--- config.mk ---
export PLATFORM = asap7
export DESIGN_NAME = int_to_float_converter
export DESIGN_NICKNAME = d
export VERILOG_FILES = /design/src/rtl/float_pkg.sv /design/src/rtl/round_to_nearest_even.sv /design/src/rtl/int_to_float_converter.sv
export SDC_FILE = /design/constraint.sdc
export NUM_CORES = 1
export LEC_CHECK = 0
export BUFFER_PORTS_ARGS = -buffer_cell BUFx4_ASAP7_75t_R
export CELL_PAD_IN_SITES_DETAIL_PLACEMENT = 0
export CELL_PAD_IN_SITES_GLOBAL_PLACEMENT = 1
export CORE_UTILIZATION = 35
export CORNER = BC
export CTS_BUF_LIST = BUFx16f_ASAP7_75t_R
export DETAILED_ROUTE_END_ITERATION = 12
export GPL_ROUTABILITY_DRIVEN = 0
export HOLD_SLACK_MARGIN = 2.0
export PLACE_DENSITY_LB_ADDON = 0.1
export SLEW_MARGIN = 5
export SYNTH_ARGS = -nofsm -noshare
export SYNTH_HDL_FRONTEND = slang
export SYNTH_SLANG_ARGS = --single-unit
--- constraint.sdc ---
# times in ps, capacitances in fF
create_clock -name clk -period 310 [get_ports clk]
set_input_delay 62 -clock clk [delete_from_list [all_inputs] [get_ports clk]]
set_output_delay 62 -clock clk [all_outputs]
set_load 2 [all_outputs]
--- src/rtl/float_pkg.sv ---
// Shared definitions for the integer-to-float converter: FSM state encoding,
// the exponent bias helper and the reference float field widths.
package float_pkg;

    // Standard single-precision field widths, used as the default format.
    localparam int FP32_EXP_W = 8;
    localparam int FP32_MAN_W = 23;
    localparam int FP32_W     = FP32_EXP_W + FP32_MAN_W + 1;

    // Legal range of the two's-complement input width.
    localparam int INT_W_MIN = 2;
    localparam int INT_W_MAX = 64;

    // Conversion FSM states.
    typedef enum logic [1:0] {
        IDLE      = 2'd0,
        NORMALIZE = 2'd1,
        ROUND     = 2'd2,
        DONE      = 2'd3
    } conv_state_t;

    // IEEE-style exponent bias for an exponent field of exp_w bits.
    function automatic int exp_bias(input int exp_w);
        return (1 << (exp_w - 1)) - 1;
    endfunction

endpackage

--- src/rtl/round_to_nearest_even.sv ---
// Combinational rounding and packing stage: takes a normalized magnitude
// (leading one already stripped) plus its unbiased exponent and produces the
// packed float, the inexact indication and saturation to infinity.
module round_to_nearest_even
    import float_pkg::*;
#(
    parameter int EXPONENT_WIDTH   = 8,
    parameter int MANTISSA_WIDTH   = 23,
    parameter int INTEGER_WIDTH    = 32,
    parameter int ROUND_TO_NEAREST = 1,
    parameter int CNT_W            = 6
) (
    input  logic                                   sign,
    input  logic [INTEGER_WIDTH-2:0]               frac_bits,
    input  logic [CNT_W-1:0]                       exp_cnt,
    output logic [EXPONENT_WIDTH+MANTISSA_WIDTH:0] result,
    output logic                                   inexact,
    output logic                                   overflow
);

    localparam int OUT_W  = EXPONENT_WIDTH + MANTISSA_WIDTH + 1;
    // Fraction padded so that mantissa, guard and at least one sticky bit exist
    // even when the integer has fewer bits than the mantissa.
    localparam int EXT_W  = INTEGER_WIDTH - 1 + MANTISSA_WIDTH + 2;
    // Wide enough to hold exponent count plus carry plus bias without wrapping.
    localparam int BEXP_W = (((EXPONENT_WIDTH + 2) > (CNT_W + 1)) ?
                             (EXPONENT_WIDTH + 2) : (CNT_W + 1)) + 1;
    localparam int BIAS   = exp_bias(EXPONENT_WIDTH);
    localparam logic [BEXP_W-1:0] SAT_LIM = BEXP_W'((1 << EXPONENT_WIDTH) - 1);

    // Round-half-to-even increment decision.
    function automatic logic rne_increment(input logic guard_b, input logic sticky_b,
                                           input logic lsb_b);
        return guard_b & (sticky_b | lsb_b);
    endfunction

    // Signed infinity used when the exponent range is exceeded.
    function automatic logic [OUT_W-1:0] saturated(input logic s);
        return {s, {EXPONENT_WIDTH{1'b1}}, {MANTISSA_WIDTH{1'b0}}};
    endfunction

    logic [EXT_W-1:0]          frac_ext;
    logic [MANTISSA_WIDTH-1:0] mant;
    logic                      guard;
    logic                      sticky;
    logic                      round_up;
    logic [MANTISSA_WIDTH:0]   mant_sum;
    logic                      carry;
    logic [BEXP_W-1:0]         bexp;

    assign frac_ext = {frac_bits, {(MANTISSA_WIDTH + 2){1'b0}}};
    assign mant     = frac_ext[EXT_W-1 -: MANTISSA_WIDTH];
    assign guard    = frac_ext[EXT_W-1-MANTISSA_WIDTH];
    assign sticky   = |frac_ext[EXT_W-MANTISSA_WIDTH-2:0];

    // Mantissa rounding, exponent biasing and overflow saturation.
    always_comb begin
        round_up = (ROUND_TO_NEAREST != 0) ? rne_increment(guard, sticky, mant[0]) : 1'b0;
        mant_sum = {1'b0, mant} + (MANTISSA_WIDTH + 1)'(round_up);
        // A carry out leaves the low mantissa bits at zero and bumps the exponent.
        carry    = mant_sum[MANTISSA_WIDTH];
        bexp     = BEXP_W'(exp_cnt) + BEXP_W'(carry) + BEXP_W'(BIAS);
        inexact  = guard | sticky;
        overflow = 1'b0;
        result   = {sign, bexp[EXPONENT_WIDTH-1:0], mant_sum[MANTISSA_WIDTH-1:0]};
        if (bexp >= SAT_LIM) begin
            result   = saturated(sign);
            overflow = 1'b1;
            inexact  = 1'b1;
        end
    end

endmodule

--- src/rtl/int_to_float_converter.sv ---
// Multi-cycle signed integer to floating-point converter. Captures the
// operand as sign/magnitude, normalizes one bit per cycle, rounds in a single
// combinational stage and holds the registered result until it is consumed.
module int_to_float_converter
    import float_pkg::*;
#(
    parameter int EXPONENT_WIDTH   = FP32_EXP_W,
    parameter int MANTISSA_WIDTH   = FP32_MAN_W,
    parameter int INTEGER_WIDTH    = 32,
    parameter int ROUND_TO_NEAREST = 1
) (
    input  logic                                   clk,
    input  logic                                   rst,
    input  logic                                   in_valid,
    output logic                                   in_ready,
    input  logic [INTEGER_WIDTH-1:0]               in_data,
    output logic                                   out_valid,
    input  logic                                   out_ready,
    output logic [EXPONENT_WIDTH+MANTISSA_WIDTH:0] out,
    output logic                                   inexact_flag,
    output logic                                   overflow_flag
);

    localparam int OUT_W = EXPONENT_WIDTH + MANTISSA_WIDTH + 1;
    localparam int CNT_W = $clog2(INTEGER_WIDTH) + 1;

    conv_state_t              state_q, state_d;
    logic                     sign_q, sign_d;
    logic [INTEGER_WIDTH-1:0] mag_q, mag_d;
    logic [CNT_W-1:0]         exp_cnt_q, exp_cnt_d;
    logic [OUT_W-1:0]         out_q, out_d;
    logic                     inexact_q, inexact_d;
    logic                     overflow_q, overflow_d;

    logic [INTEGER_WIDTH-1:0] in_mag;
    logic [OUT_W-1:0]         rnd_result;
    logic                     rnd_inexact;
    logic                     rnd_overflow;

    // Two's-complement magnitude; the most negative value maps to 2^(W-1).
    assign in_mag = in_data[INTEGER_WIDTH-1] ? (~in_data + INTEGER_WIDTH'(1)) : in_data;

    round_to_nearest_even #(
        .EXPONENT_WIDTH  (EXPONENT_WIDTH),
        .MANTISSA_WIDTH  (MANTISSA_WIDTH),
        .INTEGER_WIDTH   (INTEGER_WIDTH),
        .ROUND_TO_NEAREST(ROUND_TO_NEAREST),
        .CNT_W           (CNT_W)
    ) u_round (
        .sign     (sign_q),
        .frac_bits(mag_q[INTEGER_WIDTH-2:0]),
        .exp_cnt  (exp_cnt_q),
        .result   (rnd_result),
        .inexact  (rnd_inexact),
        .overflow (rnd_overflow)
    );

    // Next-state and datapath updates for the capture/normalize/round/done flow.
    always_comb begin
        state_d    = state_q;
        sign_d     = sign_q;
        mag_d      = mag_q;
        exp_cnt_d  = exp_cnt_q;
        out_d      = out_q;
        inexact_d  = inexact_q;
        overflow_d = overflow_q;
        case (state_q)
            IDLE: begin
                if (in_valid) begin
                    sign_d    = in_data[INTEGER_WIDTH-1];
                    mag_d     = in_mag;
                    exp_cnt_d = CNT_W'(INTEGER_WIDTH - 1);
                    if (in_data == '0) begin
                        // Zero has no leading one to find; emit +0 directly.
                        out_d      = '0;
                        inexact_d  = 1'b0;
                        overflow_d = 1'b0;
                        state_d    = DONE;
                    end else begin
                        state_d = NORMALIZE;
                    end
                end
            end
            NORMALIZE: begin
                if (mag_q[INTEGER_WIDTH-1]) begin
                    state_d = ROUND;
                end else begin
                    mag_d     = mag_q << 1;
                    exp_cnt_d = exp_cnt_q - CNT_W'(1);
                end
            end
            ROUND: begin
                out_d      = rnd_result;
                inexact_d  = rnd_inexact;
                overflow_d = rnd_overflow;
                state_d    = DONE;
            end
            DONE: begin
                if (out_ready) begin
                    state_d = IDLE;
                end
            end
            default: state_d = IDLE;
        endcase
    end

    // Control state and visible result registers, cleared by reset.
    always_ff @(posedge clk) begin
        if (rst) begin
            state_q    <= IDLE;
            out_q      <= '0;
            inexact_q  <= 1'b0;
            overflow_q <= 1'b0;
        end else begin
            state_q    <= state_d;
            out_q      <= out_d;
            inexact_q  <= inexact_d;
            overflow_q <= overflow_d;
        end
    end

    // Working operand registers; only meaningful once a conversion has started.
    always_ff @(posedge clk) begin
        sign_q    <= sign_d;
        mag_q     <= mag_d;
        exp_cnt_q <= exp_cnt_d;
    end

    assign in_ready      = (state_q == IDLE);
    assign out_valid     = (state_q == DONE);
    assign out           = out_q;
    assign inexact_flag  = inexact_q;
    assign overflow_flag = overflow_q;

endmodule

==> flow_metrics.env, run 1 <==
export IMPL_status="finished, final reports clean"
export IMPL_grt_start_max_net_pins=33
export IMPL_yosysMostFrequentCell="DFFHQNx1"
export IMPL_clock_latency_ps=37
export IMPL_synth_area_per_cell_sq_um=0.1309
export IMPL_critPathMostFrequentCell="OR4x1"
export IMPL_vias_per_cell=6.901
export IMPL_synth_top_cells_by_area="DFFHQNx1 36%, XNOR2x2 6.2%, OAI22x1 5.9%"
export IMPL_die_x_um=15.03
export IMPL_cts_max_level=3
export IMPL_hold_class="flop to flop"
export IMPL_rsz0062_at_grt="false"
export IMPL_first_pass_iters=3
export IMPL_drtIter0Drc=96
export IMPL_hold_buffers=0
export IMPL_wl_m2_um=554
export IMPL_fillers=851
export IMPL_ctsResizeCount=0
export IMPL_syn_area_sq_um=59.41
export IMPL_track_usage=0.07194
export IMPL_regToRegSetupSlack_ps=58
export IMPL_crit_chain="BUFx4, OR5x1, OR5x1, BUFx6f, OR4x1, OR4x1, OR4x1, AOI21x1"
export IMPL_port_buffers=70
export IMPL_cts_tree="built"
export IMPL_skew_ps=2.787
export IMPL_crit_family="simple AND/OR/NAND/NOR gates"
export IMPL_die_area_sq_um=225.8
export IMPL_fp_coreArea_sq_um=164.5
export IMPL_synth_warning_count=1
export IMPL_postRouteAntennaNets=0
export IMPL_grt_pass1_vias=4094
export IMPL_peakVddDrop_v=0.006398
export IMPL_fp_dieH_um=15.03
export IMPL_clk_pin_slew_ps=9
export IMPL_max_freq_ghz=3.854
export IMPL_hold_viol=0
export IMPL_cts_root_buffer="BUFx16f"
export IMPL_syn_inst=454
export IMPL_drcViolationCount=0
export IMPL_ys_ff_latch=74
export IMPL_slowest_delay_ps=40
export IMPL_initial_core_util=0.3613
export IMPL_multi_input_area_sq_um=33.61
export IMPL_fin_setup_tns_ps=0
export IMPL_route_m4_wl_um=59
export IMPL_seqCellArea_sq_um=21.58
export IMPL_cap_violations=0
export IMPL_critPathSlowestCell="OR5x1"
export IMPL_wl_per_cell_um=2.104
export IMPL_top_layer="M5"
export IMPL_num_antenna_cells=0
export IMPL_synth_top_area_share=0.3632
export IMPL_required_ps=335
export IMPL_period_share=0.8369
export IMPL_synth_distinct_cells=28
export IMPL_grt_pass1_wl_um=2053
export IMPL_cp_start_kind="input pin"
export IMPL_gr_total_overflow=0
export IMPL_drive_gt1_frac=0.3531
export IMPL_worstSetupEndpointType="flop"
export IMPL_design_power_total_uw=1648
export IMPL_cts_sinks=74
export IMPL_wl_m3_um=631
export IMPL_min_period_ps=259.5
export IMPL_dp_hpwl_um=1002
export IMPL_maxSlewHeadroom=0.7336
export IMPL_cts_setup_buffers=0
export IMPL_wl_um=1300
export IMPL_ios=72
export IMPL_worst_pin_slew_ps=85.25
export IMPL_worstPathArrival_ps=285
export IMPL_clock_path_buffers=2
export IMPL_syn_num_nets=490
export IMPL_crit_buf_inv=2
export IMPL_pwr_density_cell_nw_per_um2=22960
export IMPL_cts_buffers_inserted=9
export IMPL_synth_ff_type="DFFHQNx1"
export IMPL_synth_top_area_cell="DFFHQNx1"
export IMPL_worstSetupPathType="input pin to flop"
export IMPL_netlist_top_cells_count="74 x DFFHQNx1, 47 x INVx1, 36 x NAND2x1, 33 x AO21x1, 29 x OR3x1"
export IMPL_cp_max_fo=9
export IMPL_seq_area_frac_synth=0.3632
export IMPL_drv_slew=0
export IMPL_area_growth_pct=20.79
export IMPL_row_count=47
export IMPL_nets=555
export IMPL_num_vias=4265
export IMPL_synthArstFlopShare=0
export IMPL_setup_violations_final=0
export IMPL_p_leak_uw=0.04641
[routing by layer]
metal  vias to the layer above  global-route usage
M6                           0                   0
M3                         146              0.1432
M4                          50             0.01670
M7                           -                   0
M5                           0             0.03076
M2                        2323              0.1600
M1                        1746                   -
[worst paths after layout]
check	cells after the start	startpoint	endpoint
worst min-delay path	1	out[24]$_SDFFE_PP0P_	out[24]$_SDFFE_PP0P_
worst max register to register	6	mag_q[11]$_DFFE_PP_	out[21]$_SDFFE_PP0P_
worst max-delay path	8	in_data[3]	mag_q[31]$_DFFE_PP_
worst min register to register	1	out[24]$_SDFFE_PP0P_	out[24]$_SDFFE_PP0P_
[layout make-up]
type                    instances  area share
flip-flops and latches         74      0.3007
inverters                      47     0.02865
well taps                      94     0.03820
clock buffers                   9     0.04023
tie cells                       1   0.0006095
clock inverters                 7    0.006298
repair buffers                 83      0.1170
multi-input cells             303      0.4683
[logic make-up (layout without fill, tap and decap cells)]
logic type | after synthesis | after routing | share of synthesized area
XOR/XNOR | 37 | 37 | 0.09988
AO/OA/AOI/OAI | 133 | 133 | 0.2596
buffers and inverters | 76 | 146 | 0.07043
flip-flops | 74 | 74 | 0.3632
other | 1 | 1 | 0.0007362
AND/OR/NAND/NOR | 133 | 133 | 0.2061
[flip-flops by register name, indices dropped and copies added, names as in the netlist]
register,cells
mag_q,32
out,32
exp_cnt_q,6
state_q,2
inexact_flag,1
sign_q,1
[power by group]
part,switching [uW],leakage [uW],total [uW],internal (uW)
logic,221,0.0316,493,272
registers,160,0.0116,718,559
clock network,165,0.00321,437,272
[cells in the final DEF, fill, tap and decap left out, types with 4 or more instances in the layout]
cell      Yosys  routed
AND2x2       10      10
AND3x1        9       9
AND4x1        7       7
AO21x1       33      33
AO22x1        6       6
AO32x1       23      23
AOI21x1       7       7
AOI221x1      4       4
BUFx16f       0       9
BUFx3         1      11
BUFx4         0      70
DFFHQNx1     74      74
INVx1        47      48
INVx2         0       4
NAND2x1      36      36
OA21x2       22      22
OAI21x1       9       9
OAI22x1      24      24
OR2x2        15      15
OR3x1        29      29
OR4x1        16      16
OR5x1         7       7
XNOR2x2      23      23
XOR2x2       14      14
[worst register-to-register path, stage by stage (launching register included)]
cell      delay [ps]
DFFHQNx1          52
OR4x1             38
OR3x1             37
OR3x1             41
OR3x1             31
XOR2x2            27
AO22x1            15
[metrics by stage]
stage                 util  instance area (sq um)  cells  setup slack [ps]  hold slack [ps]
finish              0.4363                  71.76    618             50.55            35.18
global route        0.4363                  71.76    618             47.62            36.48
CTS                 0.4363                  71.76    618             53.35            35.46
detailed placement  0.4160                  68.42    602             12.01            35.20
global placement    0.4160                  68.42    602             14.41            35.23
floorplan                -                  59.41    454             34.64            34.00
Note: power is estimated with default switching activity, not from simulation.
==> run 2, diff against run 1 <==
--- a/config.mk
+++ b/config.mk
@@ -5,6 +5,7 @@
 export SDC_FILE = /design/constraint.sdc
 export NUM_CORES = 1
 export LEC_CHECK = 0
+export ABC_AREA = 1
 export BUFFER_PORTS_ARGS = -buffer_cell BUFx4_ASAP7_75t_R
 export CELL_PAD_IN_SITES_DETAIL_PLACEMENT = 0
 export CELL_PAD_IN_SITES_GLOBAL_PLACEMENT = 1
==> constraint.sdc (replaced) <==
# times in ps, capacitances in fF
create_clock -name clk -period 235 [get_ports clk]
set_input_delay 47 -clock clk [delete_from_list [all_inputs] [get_ports clk]]
set_output_delay 47 -clock clk [all_outputs]
set_load 2 [all_outputs]
==> flow_metrics.env, run 2 <==
export IMPL_nets=790
export IMPL_design_power_total_uw=2260
export IMPL_ys_ff_latch=74
export IMPL_wl_um=1556
export IMPL_yosysMostFrequentCell="INVx1"
export IMPL_design_area_sq_um=90.60
export IMPL_synthArstFlopShare=0
export IMPL_num_antenna_cells=0
export IMPL_m2_usage=0.1822
export IMPL_num_vias=5455
export IMPL_drcViolationCount=0
export IMPL_grt_pass1_wl_um=2518
export IMPL_wl_per_cell_um=1.799
export IMPL_maxSlewHeadroom=0.6933
export IMPL_drive_gt1_frac=0.2978
export IMPL_synth_top_cells_by_area="DFFHQNx1 29%, OAI21x1 11%, AOI21x1 8.4%"
export IMPL_fp_dieH_um=16.62
export IMPL_synth_top_area_share=0.2885
export IMPL_grt_start_max_net_pins=36
export IMPL_period_share=0.9559
export IMPL_finalNonFillerCells=865
export IMPL_postRouteAntennaNets=0
export IMPL_rsz0062_at_grt="false"
export IMPL_final_core_utilization=0.4342
export IMPL_peakVddDrop_v=0.007707
export IMPL_clock_path_buffers=2
export IMPL_pwr_density_cell_nw_per_um2=24950
export IMPL_row_count=53
export IMPL_syn_area_sq_um=74.80
export IMPL_p_leak_uw=0.05663
export IMPL_dp_cells=846
export IMPL_drv_slew=0
export IMPL_worst_pin_slew_ps=98.15
export IMPL_post_dp_cell_area_sq_um=86.61
export IMPL_synth_top_area_cell="DFFHQNx1"
export IMPL_die_x_um=16.62
export IMPL_status="finished, final reports clean"
export IMPL_track_usage=0.07021
export IMPL_worstPathArrival_ps=248
export IMPL_cp_start_kind="flop"
export IMPL_cts_sinks=74
export IMPL_netlist_top_cells_count="115 x INVx1, 74 x DFFHQNx1, 68 x OAI21x1, 58 x AO21x1, 56 x NOR2x1"
export IMPL_first_pass_iters=3
export IMPL_gr_total_overflow=0
export IMPL_m4_usage=0.01745
export IMPL_initial_core_util=0.3585
export IMPL_skew_ps=3.597
export IMPL_synth_ff_type="DFFHQNx1"
export IMPL_fin_setup_tns_ps=0
export IMPL_syn_inst=650
export IMPL_synth_warning_count=1
export IMPL_layout_commonest_cell="INVx1"
export IMPL_hold_viol=0
export IMPL_max_freq_ghz=4.452
export IMPL_hold_class="input pin to flop"
export IMPL_ios=72
export IMPL_required_ps=259
export IMPL_drtIter0Drc=118
export IMPL_cap_violations=0
export IMPL_grtUsagem3=0.1231
export IMPL_area_growth_pct=21.13
export IMPL_cts_tree="built"
export IMPL_seq_area_frac_synth=0.2885
export IMPL_grt_pass1_vias=5113
export IMPL_synth_distinct_cells=38
export IMPL_final_cell_mix="115 x INVx1, 74 x DFFHQNx1, 70 x BUFx4, 68 x OAI21x1, 58 x AO21x1"
export IMPL_port_buffers=70
export IMPL_vias_per_cell=6.306
export IMPL_cts_buffers_inserted=9
export IMPL_min_period_ps=224.6
export IMPL_clk_pin_slew_ps=10
export IMPL_worstSetupEndpointType="flop"
export IMPL_clock_latency_ps=38
export IMPL_fp_coreArea_sq_um=208.6
export IMPL_die_area_sq_um=276.2
export IMPL_fillers=1085
export IMPL_synth_area_per_cell_sq_um=0.1151
export IMPL_setup_violations_final=0
export IMPL_cts_max_level=3
export IMPL_dp_hpwl_um=1310
export IMPL_cp_max_fo=6
export IMPL_worstSetupPathType="flop to flop"
export IMPL_syn_num_nets=686
export IMPL_cts_root_buffer="BUFx16f"
export IMPL_grt_busiest_layer="M2"
[run 2: layout make-up]
cell class | instances | area, sq um | share of cell area
Clock buffer | 10 | 3.208 | 0.03540
Tap cell | 106 | 3.091 | 0.03412
Inverter | 118 | 5.263 | 0.05809
Clock inverter | 6 | 0.4666 | 0.005150
Sequential cell | 74 | 21.58 | 0.2382
Timing Repair Buffer | 123 | 11.96 | 0.1320
Tie cell | 1 | 0.04374 | 0.0004828
Multi-Input combinational cell | 427 | 44.99 | 0.4966
[run 2: report_power, final]
part,switching [uW],leakage (uW),total [uW],internal [uW]
sequential,92.7,0.0116,781,688
combinational,475,0.0414,856,381
clock,225,0.00359,624,398
total,793,0.0566,2260,1470
[run 2: metal layers]
layer | vias to the layer above | wire (um)
M7 | - | 0
M6 | 0 | 0
M5 | 0 | 40
M4 | 30 | 91
M3 | 204 | 674
M2 | 2883 | 750
M1 | 2338 | -
[run 2: stage by stage]
step | hold slack [ps] | setup WS (ps)
floorplan | 36.19 | 5.426
global placement | 37.59 | -2.696
detailed placement | 37.70 | -3.332
CTS | 28.07 | 5.466
global route | 29.21 | 0.2354
finish | 30.63 | 10.37
[run 2: cells by family (layout without fill, tap and decap cells)]
| group | Yosys count | count (layout) | share of synthesized area |
|---|---|---|---|
| AO/OA/AOI/OAI | 228 | 228 | 0.3339 |
| XOR/XNOR | 6 | 6 | 0.01306 |
| buffers and inverters | 148 | 257 | 0.1101 |
| flip-flops | 74 | 74 | 0.2885 |
| other | 1 | 1 | 0.0005848 |
| AND/OR/NAND/NOR | 193 | 193 | 0.2538 |
[run 2: timing repair]
action / 4_1_cts / 5_1_grt
endpoints found under the setup margin: 1 / 3
pin swaps: 0 / 1
hold buffers: 0 / 0
setup buffers: 0 / 3
resized for setup: 1 / 0
[run 2: final timing paths]
kind                                end  cells after the start                        from  slack (ps)
max reg2reg        out[14]$_SDFFE_PP0P_                     10         mag_q[11]$_DFFE_PP_          10
min                 mag_q[10]$_DFFE_PP_                      3                 in_data[10]          31
max                out[14]$_SDFFE_PP0P_                     10         mag_q[11]$_DFFE_PP_          10
min reg2reg  exp_cnt_q[3]$_SDFFCE_PN1P_                      1  exp_cnt_q[3]$_SDFFCE_PN1P_          38
[run 2: worst max-delay path: stages, from the launching register on]
cell	delay, ps
DFFHQNx1	44
NOR2x1	15
AND2x2	20
NAND2x2	16
BUFx3	19
NOR2x1	12
AND2x2	19
INVx1	8
OA21x2	18
OR4x1	27
AOI21x1	10
==> run 3, diff against run 2 <==
--- a/config.mk
+++ b/config.mk
@@ -19,4 +19,6 @@
 export SLEW_MARGIN = 5
 export SYNTH_ARGS = -nofsm -noshare
 export SYNTH_HDL_FRONTEND = slang
+export SYNTH_HIERARCHICAL = 1
+export SYNTH_MINIMUM_KEEP_SIZE = 0
 export SYNTH_SLANG_ARGS = --single-unit
==> flow_metrics.env, run 3 <==
export IMPL_crit_chain="INVx1, NAND2x1, NOR2x1, NAND3x1, NOR2x1, AND2x2, XOR2x2, NAND2x1, AOI21x1"
export IMPL_worst_pin_slew_ps=112.0
export IMPL_syn_num_nets=775
export IMPL_drtIter0Drc=97
export IMPL_port_buffers=71
export IMPL_gr_total_overflow=0
export IMPL_cts_buffers_inserted=9
export IMPL_worstPathArrival_ps=246
export IMPL_grt_pass1_wl_um=2767
export IMPL_max_freq_ghz=4.494
export IMPL_crit_buf_inv=1
export IMPL_synth_area_per_cell_sq_um=0.1140
export IMPL_cts_max_level=3
export IMPL_syn_inst=739
export IMPL_initial_core_util=0.3544
export IMPL_rsz0062_at_grt="false"
export IMPL_synth_top_area_cell="DFFHQNx1"
export IMPL_final_cell_mix="130 x INVx1, 111 x NAND2x1, 75 x DFFHQNx1, 74 x OAI21x1, 71 x BUFx4"
export IMPL_num_vias=5822
export IMPL_status="finished, final reports clean"
export IMPL_setup_violations_final=0
export IMPL_cts_root_buffer="BUFx16f"
export IMPL_critPathSlowestCell="DFFHQNx1"
export IMPL_cap_violations=0
export IMPL_p_leak_uw=0.06056
export IMPL_first_pass_iters=2
export IMPL_clock_path_buffers=2
export IMPL_drive_gt1_frac=0.2567
export IMPL_syn_area_sq_um=84.24
export IMPL_synth_distinct_cells=34
export IMPL_postRouteAntennaNets=0
export IMPL_ctsResizeCount=0
export IMPL_synth_top_area_share=0.2596
export IMPL_grt_pass1_vias=5488
export IMPL_clk_pin_slew_ps=9
export IMPL_design_power_total_uw=2617
export IMPL_cp_num_cells=9
export IMPL_post_dp_cell_area_sq_um=94.11
export IMPL_pwr_density_cell_nw_per_um2=26880
export IMPL_hold_viol=0
export IMPL_peakVddDrop_v=0.007384
export IMPL_row_count=57
export IMPL_dp_hpwl_um=1479
export IMPL_hold_class="input pin to flop"
export IMPL_wl_per_cell_um=1.860
export IMPL_skew_ps=3.850
export IMPL_worstSetupPathType="flop to flop"
export IMPL_die_x_um=17.51
export IMPL_cp_max_fo=4
export IMPL_ys_ff_latch=75
export IMPL_cts_setup_buffers=0
export IMPL_fp_coreArea_sq_um=237.7
export IMPL_track_usage=0.07096
export IMPL_fp_dieH_um=17.51
export IMPL_period_share=0.9469
export IMPL_ios=72
export IMPL_wl_um=1741
export IMPL_yosysMostFrequentCell="INVx1"
export IMPL_maxSlewHeadroom=0.6501
export IMPL_area_growth_pct=15.54
export IMPL_netlist_top_cells_count="129 x INVx1, 111 x NAND2x1, 75 x DFFHQNx1, 74 x OAI21x1, 68 x NOR2x1"
export IMPL_crit_family="simple AND/OR/NAND/NOR gates"
export IMPL_clock_latency_ps=39
export IMPL_design_area_sq_um=97.34
export IMPL_ff2ff_path_depth=9
export IMPL_drcViolationCount=0
export IMPL_r2r_start="mag_q[11]$_DFFE_PP_"
export IMPL_synth_ff_type="DFFHQNx1"
export IMPL_seq_area_frac_synth=0.2596
export IMPL_nets=854
export IMPL_cp_start_kind="flop"
export IMPL_fillers=1223
export IMPL_synth_warning_count=33
export IMPL_num_antenna_cells=0
export IMPL_drv_slew=0
export IMPL_r2r_end="out[14]$_SDFFE_PP0P_"
export IMPL_cts_tree="built"
export IMPL_die_area_sq_um=306.7
export IMPL_slowest_delay_ps=44
export IMPL_required_ps=258
export IMPL_layout_commonest_cell="INVx1"
export IMPL_cp_startpoint="mag_q[11]$_DFFE_PP_"
export IMPL_worstSetupEndpointType="flop"
export IMPL_cts_sinks=75
export IMPL_critical_path_endpoint="out[14]$_SDFFE_PP0P_"
export IMPL_synth_top_cells_by_area="DFFHQNx1 26%, NAND2x1 12%, OAI21x1 10%"
export IMPL_min_period_ps=222.5
export IMPL_grt_start_max_net_pins=37
export IMPL_synthArstFlopShare=0
export IMPL_vias_per_cell=6.220
export IMPL_regToRegSetupSlack_ps=12
export IMPL_hold_buffers=0
export IMPL_fin_setup_tns_ps=0
-- run 3: cell count changes in the layout (fill, tap and decap cells not counted), sizes merged, moves of 5 or more --
cell / delta
NOR2: +8
AND3: -5
XNOR2: +5
AOI22: +14
AO32: -9
BUF: -25
NAND2: +75
AO221: -6
XOR2: +13
OAI21: +6
INV: +15
AOI21: +8
AO21: -34
-- run 3: tightest hold or removal path, stage by stage --
cell and delay (ps):
BUFx4 17, OAI21x1 9, OAI21x1 7
-- run 3: report_power, final --
part           leakage (uW)  total (uW)  switching (uW)  internal (uW)
registers            0.0117         806            79.6            726
logic                0.0457        1250             730            520
clock network       0.00311         561             208            354
total                0.0606        2620            1020           1600
-- run 3: metal layers --
metal	vias to the layer above	global-route usage	wire, um
M4	31	0.02053	105
M2	3117	0.1780	802
M7	-	0	0
M1	2501	-	-
M6	0	0	0
M3	173	0.1339	801
M5	0	0.01421	31
-- run 3: worst min-delay path by stage --
stage / cells after the start / endpoint / from
after floorplan: 1 / mag_q[3]$_DFFE_PP_ / mag_q[3]$_DFFE_PP_
after global placement: 1 / mag_q[9]$_DFFE_PP_ / mag_q[9]$_DFFE_PP_
after detailed placement: 1 / mag_q[3]$_DFFE_PP_ / mag_q[3]$_DFFE_PP_
after CTS: 3 / mag_q[29]$_DFFE_PP_ / in_data[29]
after global routing: 3 / mag_q[29]$_DFFE_PP_ / in_data[29]
final: 3 / mag_q[29]$_DFFE_PP_ / in_data[29]
-- run 3: layout make-up --
type,instances,area [sq um],share of cell area
clock buffers,9,2.887,0.02966
clock inverters,6,0.3353,0.003445
inverters,133,5.876,0.06037
multi-input cells,499,53.13,0.5458
flip-flops and latches,75,21.87,0.2247
well taps,114,3.324,0.03415
tie cells,1,0.04374,0.0004494
repair buffers,99,9.871,0.1014
-- run 3: cell families (layout without fill, tap and decap cells) --
kind of cell    count (synthesis)  after routing  share of synthesized area
buf+inv                       164            247                     0.1092
simple gates                  265            265                     0.2965
compound gates                210            210                     0.2885
flops                          75             75                     0.2596
other cells                     1              1                  0.0005192
xor+xnor                       24             24                    0.04569
-- run 3: stage by stage --
stage               setup WS [ps]    util  instances  hold WS [ps]
global placement            18.47  0.3960        921         36.20
finish                      12.48  0.4095        936         31.07
CTS                         10.77  0.4095        936         29.34
detailed placement          13.68  0.3960        921         36.22
floorplan                   30.64       -        739         35.35
global route               0.5711  0.4095        936         29.03
